## config.mk

```make
export PLATFORM = ihp-sg13g2
export DESIGN_NAME = stage_fetch
export DESIGN_NICKNAME = d
export VERILOG_FILES = /design/src/rtl/stage_fetch_pkg.sv /design/src/rtl/stage_fetch_pc_sel.sv /design/src/rtl/stage_fetch.sv
export SDC_FILE = /design/constraint.sdc
export NUM_CORES = 1
export LEC_CHECK = 0
export ABC_AREA = 0
export BUFFER_PORTS_ARGS = -buffer_cell sg13g2_buf_2
export CORE_MARGIN = 20
export CORE_UTILIZATION = 45
export DETAILED_ROUTE_END_ITERATION = 7
export PLACE_DENSITY = 0.74
export SKIP_LAST_GASP = 1
export SYNTH_ARGS = -nofsm -noshare
export SYNTH_HDL_FRONTEND = slang
export SYNTH_HIERARCHICAL = 1
export SYNTH_SLANG_ARGS = --single-unit
```

## constraint.sdc

```tcl
create_clock -name clk -period 1.69 [get_ports clk]
set_clock_uncertainty 0.05 [all_clocks]
set_input_delay 0.169 -clock clk [delete_from_list [all_inputs] [get_ports clk]]
set_output_delay 0.169 -clock clk [all_outputs]
set_load 0.01 [all_outputs]
```

## src/rtl/stage_fetch_pkg.sv

```systemverilog
// Shared definitions for the fetch stage: datapath width, reset/bubble constants,
// next-PC select encodings and fetch FSM states.
package stage_fetch_pkg;

  localparam int XLEN = 32;

  localparam logic [XLEN-1:0] NOP_INSTR        = 32'h0000_0013;
  localparam logic [XLEN-1:0] RESET_PC_DEFAULT = 32'h4000_0000;

  // 2'b11 is treated as a jump as well
  localparam logic [1:0] PC_PLUS4  = 2'b00;
  localparam logic [1:0] PC_JUMP   = 2'b01;
  localparam logic [1:0] PC_BRANCH = 2'b10;

  typedef enum logic [1:0] {
    FETCH_BOOT  = 2'd0,
    FETCH_RUN   = 2'd1,
    FETCH_STALL = 2'd2
  } fetch_state_t;

  function automatic logic [XLEN-1:0] word_align(input logic [XLEN-1:0] addr);
    return {addr[XLEN-1:2], 2'b00};
  endfunction

endpackage

```

## src/rtl/stage_fetch_pc_sel.sv

```systemverilog
// Next-PC selection: sequential +4 (wrapping) or a decode-supplied jump/branch target.
module fetch_pc_sel
  import stage_fetch_pkg::*;
(
  input  logic [XLEN-1:0] pcF,
  input  logic [1:0]      pc_selD,
  input  logic [XLEN-1:0] branch_result,
  input  logic [XLEN-1:0] jump_result,
  output logic [XLEN-1:0] next_pc
);

  logic [XLEN-1:0] pc_plus4;

  assign pc_plus4 = pcF + 32'd4;

  always_comb begin
    next_pc = pc_plus4;
    case (pc_selD)
      PC_PLUS4:  next_pc = pc_plus4;
      PC_BRANCH: next_pc = branch_result;
      default:   next_pc = jump_result;
    endcase
  end

endmodule

```

## src/rtl/stage_fetch.sv

```systemverilog
// Fetch stage: owns pcF, drives the 1-cycle-latency instruction memory and keeps
// instrD stable across stalls through a hold register.
//
//   state       | meaning
//   ------------+----------------------------------------------------------
//   FETCH_BOOT  | first cycle after reset; RESET_PC read issued, bubble out
//   FETCH_RUN   | imem_rdata is the word at pcF, presented straight to decode
//   FETCH_STALL | memory disabled; decode sees the captured hold_instr
module stage_fetch
  import stage_fetch_pkg::*;
#(
  parameter logic [XLEN-1:0] RESET_PC = RESET_PC_DEFAULT,
  parameter logic [XLEN-1:0] NOP      = NOP_INSTR
) (
  input  logic            clk,
  input  logic            rst,
  input  logic            stallF,
  input  logic            flushD,
  input  logic [1:0]      pc_selD,
  input  logic [XLEN-1:0] branch_result,
  input  logic [XLEN-1:0] jump_result,
  input  logic [XLEN-1:0] imem_rdata,
  output logic [XLEN-1:0] imem_addr,
  output logic            imem_en,
  output logic [XLEN-1:0] instrD,
  output logic [XLEN-1:0] pcD,
  output logic            validD
);

  fetch_state_t    state, state_nxt;
  logic [XLEN-1:0] pcF, pc_nxt;
  logic [XLEN-1:0] hold_instr, hold_nxt;
  logic [XLEN-1:0] next_pc;
  logic [XLEN-1:0] fetch_addr;

  fetch_pc_sel u_pc_sel (
    .pcF           (pcF),
    .pc_selD       (pc_selD),
    .branch_result (branch_result),
    .jump_result   (jump_result),
    .next_pc       (next_pc)
  );

  always_ff @(posedge clk or posedge rst) begin
    if (rst) begin
      state      <= FETCH_BOOT;
      pcF        <= RESET_PC;
      hold_instr <= NOP;
    end else begin
      state      <= state_nxt;
      pcF        <= pc_nxt;
      hold_instr <= hold_nxt;
    end
  end

  always_comb begin
    state_nxt  = state;
    pc_nxt     = pcF;
    hold_nxt   = hold_instr;
    fetch_addr = pcF;
    imem_en    = 1'b1;
    instrD     = NOP;
    pcD        = pcF;
    validD     = 1'b0;

    case (state)
      FETCH_BOOT: begin
        pcD       = RESET_PC;
        state_nxt = FETCH_RUN;
      end

      FETCH_RUN, FETCH_STALL: begin
        instrD = (state == FETCH_RUN) ? imem_rdata : hold_instr;
        validD = 1'b1;
        if (flushD) begin
          // flush beats stall: kill the decode slot and take the redirect now
          instrD     = NOP;
          validD     = 1'b0;
          fetch_addr = next_pc;
          pc_nxt     = next_pc;
          hold_nxt   = NOP;
          state_nxt  = FETCH_RUN;
        end else if (stallF) begin
          imem_en = 1'b0;
          if (state == FETCH_RUN) begin
            hold_nxt  = imem_rdata;
            state_nxt = FETCH_STALL;
          end
        end else begin
          fetch_addr = next_pc;
          pc_nxt     = next_pc;
          state_nxt  = FETCH_RUN;
        end
      end

      default: begin
        state_nxt = FETCH_BOOT;
      end
    endcase
  end

  assign imem_addr = word_align(fetch_addr);

endmodule

```

==> metrics, run 1 <==
CORE AREA=18,200 um2; crit share post-route=1.24; vias in the first global route=5,785; Mapped Avg Cell Area=14.4 um2; Final ANT Viol Nets=0; Worst Setup Start Kind=flip-flop; Seq cells post-synth=66; Final Hold Fails=0; CTS sink cnt=66; Worst-Skew Late Latency=330 ps; Slew @ Worst Pin=268 ps; clock buffer count from CTS=17; Worst Setup SP=pcF[3]; Die X=178 um; IO buf count=197; Area Growth Syn to Fin=42.3%; register area share after synthesis=0.380; Remaining Overflow, GRT=0; dpl cell area=10,600 um2; row cnt=35; Final Max Tran Viols=0; share of cells above drive strength 1=0.282; DP Worst Slack=-39.3 ps; first-pass GRT wire length=39,800 um; max-fanout violation count=1; worst-case clock buffer depth=2; Placed Cells incl. Taps=837; largest net degree at the start of global routing=17; Final Power=5850 uW; outcome=finished with violations; ranking of synthesized cells by area=dfrbpq_1 38%, mux2_1 7.9%, o21ai_1 7.2%, nand3_1 6.6%, a22oi_1 5.6%; WL/cell=28.5 um; Critical Path AT=2250 ps; design area=12,100 um2; routability cong.=0.613; Distinct cells, synth=31; Setup WS post-layout=-401 ps; # diodes=0; drc violations=0; VDD IR-drop max=13.3 mV; RSZ-0062 raised after global routing=yes; worst flop-to-flop path endpoint=pcF[29]; failing checks=fanout limit, setup timing; PwrDens=483 nW/um2; worst r2r src=pcF[3]; vias per cell=6.19; worst path cell trace=nand4_1 > buf_2 > buf_8 > nor4_2 > buf_2 > buf_2 > a21o_1 > a21oi_1 > o21ai_1 > mux2_1 > buf_1 > buf_1 > buf_1 > buf_1 > buf_1 > buf_1 > buf_1 > buf_1; violation count after the first detailed-route iteration=426; Worst Reg-to-Reg Cells=18; Global Route Usage Sum=0.111; slowest CP cell=dfrbpq_1; initial antenna violation count=0; final WL=27,400 um; Min Hold Slack=14.0 ps; final setup fails=29; synth warn=4; Initial Util=0.469; post-synth top area cell=dfrbpq_1; Mapped Cells=591; post-synthesis cell area=8510 um2; Total Die Area=31,500 um2; chip height=178 um; fin nets=1,050; CTS clk-pin slew, worst paths=30 ps; Critical Path Max Stage Delay=180 ps; Top FF cell, synth=dfrbpq_1; count leader, synth=o21ai_1; most used cell, CP=buf_1; CP max FO=6; Pre-antenna DRT Iters=4; Final Instance Count excl. Fillers=960; maxcap violations=0; detailed-placement wirelength estimate=20,500 um; highest clock rate=478 MHz; CTS tree=built; Vias=5,947; CTS Root Buffer Type=buf_4; CP Class=flip-flop to flip-flop; worst setup path endpoint=pcF[29]; reg2reg setup slack=-400 ps; CP required=1850 ps; I/O pin count=200; H-tree depth=4; Slew HR=0.893; crit path time final=2090 ps; TAP cells=0; Setup crit end kind=flip-flop; Post-synth top cells=68 x o21ai_1, 66 x dfrbpq_1, 62 x nand3_1, 44 x a22oi_1, 41 x nor2_1; share of the synthesized area in the top cell type=0.380; worst hold-check path type=primary input to flip-flop; Leakage=0.469 uW
-- kinds of logic after synthesis --
group,Yosys count,share of synthesized area
AND/OR/NAND/NOR,262,0.278
AO/OA/AOI/OAI,137,0.159
flip-flops,66,0.380
buffers and inverters,66,0.0663
multiplexers,37,0.0789
XOR/XNOR,22,0.0375
other,1,0.000853
-- power by group --
group          switching, uW  total (uW)  internal [uW]
combinational            972        1910            938
sequential               194        2720           2530
clock                    484        1220            738
total                   1650        5850           4200
-- what timing repair did --
item | 4_1_cts | 5_1_grt
hold buffers | 19 | 0
pin swaps | 23 | 16
setup endpoints to repair | 47 | 47
resized for setup | 14 | 20
endpoints found under the hold margin | 19 | 0
setup buffers | 53 | 28
-- placed cells by master, fill, tap and decap left out, drive strengths merged --
cell,instances
nand2,37
dfrbpq,66
nand4,40
buf,392
inv,23
a21oi,20
and2,6
mux2,37
nor2,42
o21ai,68
tielo,2
xnor2,8
xor2,14
nor3,3
nor4,5
and4,2
nand2b,20
nand3b,1
nand3,62
a22oi,44
a21o,5
dlygate4sd3,19
nor2b,39
or2,5
-- sequential cells by signal (all words and copies together) (netlist names) --
signal and cells:
pcF 32, hold_instr 32, state 2
-- routing by layer --
metal	vias up	routed length, um	global-route usage
Metal1	2890	-	-
Metal2	2744	13400	0.283
Metal3	311	12000	0.170
Metal4	2	1990	0.00391
Metal5	-	4	0
-- stage by stage --
| stage | utilization | setup TNS [ps] |
|---|---|---|
| 2_1_floorplan | - | 0 |
| 3_3_place_gp | 0.585 | 0 |
| 3_5_place_dp | 0.585 | -95.7 |
| 4_1_cts | 0.654 | -4950 |
| 5_1_grt | 0.667 | -9510 |
| 6_report | 0.667 | -5760 |
-- worst max-delay path, delay by kind of cell, from the launching register on --
family,cells,cell delay (ps)
simple gates,2,220
compound gates,3,250
mux,1,140
buf+inv,12,1100
flops,1,180
-- how the worst min path moves through the flow --
stage	startpoint	endpoint	slack [ps]	depth (start not counted)
after floorplan	hold_instr[17]	hold_instr[17]	230	2
after global placement	hold_instr[0]	hold_instr[0]	270	2
after detailed placement	hold_instr[17]	hold_instr[17]	260	2
after CTS	imem_rdata[30]	hold_instr[30]	2	3
after global routing	imem_rdata[27]	hold_instr[27]	10	3
final	imem_rdata[11]	hold_instr[11]	10	3
-- area by class of cell --
cell class                      count  area [um2]
Fill cell                         894        6050
Multi-Input combinational cell    458        4770
Timing Repair Buffer              394        3580
Sequential cell                    66        3240
Clock buffer                       17         392
Clock inverter                     14        76.2
Inverter                            9        49.0
Tie cell                            2        14.5
Power figures use the tool's default switching activity.
==> run 2, diff against run 1 <==
--- a/config.mk
+++ b/config.mk
@@ -11,6 +11,7 @@
 export CORE_UTILIZATION = 45
 export DETAILED_ROUTE_END_ITERATION = 7
 export PLACE_DENSITY = 0.74
+export RECOVER_POWER = 100
 export SKIP_LAST_GASP = 1
 export SYNTH_ARGS = -nofsm -noshare
 export SYNTH_HDL_FRONTEND = slang
==> metrics, run 2 (synthesized netlist as in run 1, its figures left out) <==
detailed-placement wirelength estimate=20,500 um; share of cells above drive strength 1=0.272; Worst Setup Start Kind=flip-flop; CTS sink cnt=66; worst flop-to-flop path endpoint=pcF[29]; CP delay by family, top=buffers and inverters; H-tree depth=4; CTS clk-pin slew, worst paths=30 ps; fin nets=1,050; Total Die Area=31,500 um2; worst r2r src=pcF[3]; WL/cell=28.5 um; CP Class=flip-flop to flip-flop; crit path time final=2090 ps; CTS Root Buffer Type=buf_4; first-pass GRT wire length=39,800 um; maxcap violations=0; Worst Reg-to-Reg Cells=18; Vias=5,988; TAP cells=0; WP buf/inv=12; failing checks=fanout limit, setup timing; CP max FO=6; worst path cell trace=nand4_1 > buf_2 > buf_8 > nor4_2 > buf_2 > buf_2 > a21o_1 > a21oi_1 > o21ai_1 > mux2_1 > buf_1 > buf_1 > buf_1 > buf_1 > buf_1 > buf_1 > buf_1 > buf_1; Slew @ Worst Pin=308 ps; # diodes=0; PwrDens=484 nW/um2; WHS Path Cells=3; final setup fails=34; slowest CP cell=dfrbpq_1; initial antenna violation count=0; Final Hold Fails=0; Leakage=0.469 uW; filler cell count=906; routability cong.=0.613; violation count after the first detailed-route iteration=389; Slew HR=0.877; Setup crit end kind=flip-flop; Remaining Overflow, GRT=0; design area=12,100 um2; worst-case clock buffer depth=2; drc violations=0; worst hold-check path type=primary input to flip-flop; most used cell, CP=buf_1; clock buffer count from CTS=17; VDD IR-drop max=13.3 mV; I/O pin count=200; crit share post-route=1.24; Critical Path Max Stage Delay=180 ps; commonest non-fill, non-tap cell in the layout=buf_2; vias per cell=6.24; Hold Path End=hold_instr[11]; final WL=27,400 um; vias in the first global route=5,785; Area Growth Syn to Fin=41.7%; Placed Cells incl. Taps=837; hold_sp=imem_rdata[11]; CP required=1850 ps; most frequent cells in the layout=215 x buf_2, 151 x buf_1, 68 x o21ai_1; Final Power=5830 uW; highest clock rate=477 MHz; chip height=178 um; Final ANT Viol Nets=0; Global Route Usage Sum=0.111; Die X=178 um; DP Worst Slack=-39.3 ps; outcome=finished with violations; WP depth=18; Final Max Tran Viols=0; CORE AREA=18,200 um2; Worst-Skew Late Latency=330 ps; Pre-antenna DRT Iters=5; largest net degree at the start of global routing=17; Setup WS post-layout=-404 ps; reg2reg setup slack=-400 ps; Initial Util=0.469; biggest regs=hold_instr: 32 flops, pcF: 32 flops, state: 2 flops; Critical Path AT=2250 ps; dpl cell area=10,600 um2; CTS tree=built; RSZ-0062 raised after global routing=yes; Final TNS setup=-6470 ps; max-fanout violation count=1; Final Instance Count excl. Fillers=960; IO buf count=197; row cnt=35
==> run 2: cell types whose count changed in the layout (fill, tap and decap cells not counted) <==
| cell | change |
|---|---|
| a21oi_1 | +2 |
| a21oi_2 | -2 |
| buf_1 | +8 |
| buf_2 | -6 |
| buf_8 | -2 |
==> run 2: worst register-to-register path, stage by stage, from the launching register on <==
cell and delay (ps):
dfrbpq_1 180, nand4_1 140, buf_2 130, buf_8 80, nor4_2 80, buf_2 140
buf_2 100, a21o_1 100, a21oi_1 60, o21ai_1 90, mux2_1 140, buf_1 90
buf_1 80, buf_1 80, buf_1 70, buf_1 80, buf_1 80, buf_1 90
buf_1 90
==> run 2: area by class of cell <==
| class | count | area, um2 | area share |
|---|---|---|---|
| clock buffers | 17 | 392 | 0.0325 |
| clock inverters | 14 | 76.2 | 0.00632 |
| tie cells | 2 | 14.5 | 0.00120 |
| multi-input cells | 458 | 4760 | 0.394 |
| inverters | 9 | 49.0 | 0.00406 |
| repair buffers | 394 | 3530 | 0.293 |
| flip-flops and latches | 66 | 3240 | 0.269 |
==> run 2: layer usage <==
metal	up-vias	track usage	wire [um]
Metal5	-	0	29
Metal4	5	0.00391	1880
Metal3	303	0.170	12000
Metal2	2786	0.283	13500
Metal1	2894	-	-
==> run 2: power by group <==
group | total [uW] | switching, uW | internal, uW
sequential | 2720 | 193 | 2530
combinational | 1900 | 972 | 926
clock | 1220 | 478 | 738
==> run 2: per-stage QoR <==
stage,hold slack [ps],utilization
after CTS,2.39,0.654
after global placement,265,0.585
after global routing,9.54,0.664
final,13.2,0.664
after floorplan,232,-
after detailed placement,264,0.585
==> run 2: repair_timing <==
item	in CTS	in global routing
gates resized for setup	14	20
setup buffers	53	28
hold buffers	19	0
setup endpoints to repair	47	47
pin swaps	23	16
endpoints found under the hold margin	19	0
cloned	0	0
==> run 2: how the worst max path moves through the flow <==
stage	startpoint	end
finish	pcF[3]	pcF[29]
global route	pcF[3]	pcF[29]
CTS	pcF[3]	imem_addr[28]
detailed placement	pcF[5]	imem_addr[30]
global placement	pcF[4]	imem_addr[30]
floorplan	rst	hold_instr[0]
==> run 3, diff against run 2 <==
--- a/config.mk
+++ b/config.mk
@@ -10,6 +10,7 @@
 export CORE_MARGIN = 20
 export CORE_UTILIZATION = 45
 export DETAILED_ROUTE_END_ITERATION = 7
+export HOLD_SLACK_MARGIN = 0.08
 export PLACE_DENSITY = 0.74
 export RECOVER_POWER = 100
 export SKIP_LAST_GASP = 1
==> metrics, run 3 (synthesized netlist as in run 1, its figures left out) <==
worst r2r src=pcF[3]; WHS Path Cells=4; Critical Path AT=2260 ps; Sequential cell area=3240 um2; outcome=finished with violations; drc violations=0; CTS tree=built; Remaining Overflow, GRT=0; H-tree depth=4; final WL=27,800 um; Leakage=0.459 uW; fin nets=1,067; largest net degree at the start of global routing=17; VDD IR-drop max=12.4 mV; Metal4 routed WL=2070 um; failing checks=fanout limit, setup timing; Setup crit end kind=flip-flop; Final Hold Fails=0; Multi-input gate area=4760 um2; I/O pin count=200; # diodes=0; WP buf/inv=12; most used cell, CP=buf_1; commonest non-fill, non-tap cell in the layout=buf_2; Slew HR=0.879; Die X=178 um; max-fanout violation count=1; worst flop-to-flop path endpoint=pcF[29]; Metal2 WL=13,700 um; Hold Path End=pcF[0]; WL/cell=28.4 um; maxcap violations=0; Worst Setup Start Kind=flip-flop; worst-case clock buffer depth=2; crit share post-route=1.25; CTS sink cnt=66; Final TNS setup=-6560 ps; Critical Path Max Stage Delay=180 ps; Metal3 WL post-DR=12,000 um; highest clock rate=475 MHz; CP required=1850 ps; clock buffer count from CTS=17; CP Class=flip-flop to flip-flop; Area Growth Syn to Fin=45.0%; initial antenna violation count=0; worst hold-check path type=primary input to flip-flop; first-pass GRT wire length=40,300 um; CP max FO=6; final setup fails=34; Placed Cells incl. Taps=837; worst path cell trace=nand4_1 > buf_2 > buf_8 > nor4_2 > buf_2 > buf_2 > a21o_1 > a21oi_1 > o21ai_1 > mux2_1 > buf_1 > buf_1 > buf_1 > buf_1 > buf_1 > buf_1 > buf_1 > buf_1; hold_sp=jump_result[0]; TAP cells=0; violation count after the first detailed-route iteration=446; Worst Reg-to-Reg Cells=18; filler cell count=875; reg2reg setup slack=-410 ps; Worst-Skew Late Latency=330 ps; Pre-antenna DRT Iters=4; routability cong.=0.613; share of cells above drive strength 1=0.267; CTS clk-pin slew, worst paths=30 ps; crit path time final=2100 ps; vias per cell=6.21; Slew @ Worst Pin=304 ps; Highest Signal Layer=Metal4; slowest CP cell=dfrbpq_1; most frequent cells in the layout=215 x buf_2, 151 x buf_1, 68 x o21ai_1; Global Route Usage Sum=0.112; PwrDens=475 nW/um2; Setup WS post-layout=-414 ps; Vias=6,064; IO buf count=197; RSZ-0062 raised after global routing=yes; DP Worst Slack=-39.3 ps; Final Max Tran Viols=0; CTS Root Buffer Type=buf_4; vias in the first global route=5,847; Final Instance Count excl. Fillers=977; chip height=178 um; Final ANT Viol Nets=0; CP delay by family, top=buffers and inverters; row cnt=35; detailed-placement wirelength estimate=20,500 um; biggest regs=hold_instr: 32 flops, pcF: 32 flops, state: 2 flops; CORE AREA=18,200 um2; Initial Util=0.469; Total Die Area=31,500 um2
## run 3: how the worst max path moves through the flow
stage                 from             to  slack [ps]  depth (start not counted)
floorplan              rst  hold_instr[0]         110                          1
global placement    pcF[4]  imem_addr[30]           9                          9
detailed placement  pcF[5]  imem_addr[30]         -40                          9
CTS                 pcF[3]  imem_addr[28]        -260                          9
global route        pcF[3]        pcF[29]        -500                         18
finish              pcF[3]        pcF[29]        -410                         18
## run 3: where the power goes
group,total (uW),switching [uW],internal [uW]
logic,1920,973,946
registers,2720,192,2530
clock network,1220,483,738
## run 3: area by class of cell
cell class	instances	area share
multi-input combinational	458	0.385
inverter	9	0.00397
clock buffer	17	0.0318
sequential	66	0.263
timing repair buffer	411	0.309
clock inverter	14	0.00618
tie	2	0.00118
## run 3: worst register-to-register path, delay by kind of cell, from the launching register on
family | cells | stage delay (ps)
buffers and inverters | 12 | 1120
AND/OR/NAND/NOR | 2 | 230
AO/OA/AOI/OAI | 3 | 260
flip-flops | 1 | 180
multiplexers | 1 | 140
## run 3: what timing repair did
action                                  4_1_cts  5_1_grt
hold endpoints to repair                     35        0
resized for setup                            14       20
endpoints found under the setup margin       47       47
hold buffers                                 36        0
pin swaps                                    23       16
setup buffers                                53       28
## run 3: layer usage
layer   global-route usage  up-vias
Metal4             0.00594        0
Metal2               0.288     2810
Metal1                   -     2930
Metal3               0.170      324
Metal5                   0        -
## run 3: per-stage QoR
| stage | instance area, um2 | hold WS [ps] | util | total power [uW] |
|---|---|---|---|---|
| floorplan | 8520 | 232 | - | 3610 |
| global placement | 10600 | 265 | 0.585 | 4300 |
| detailed placement | 10600 | 264 | 0.585 | 4350 |
| CTS | 12100 | 84.5 | 0.669 | 5750 |
| global route | 12300 | 85.2 | 0.679 | 6120 |
| finish | 12300 | 103 | 0.679 | 5860 |
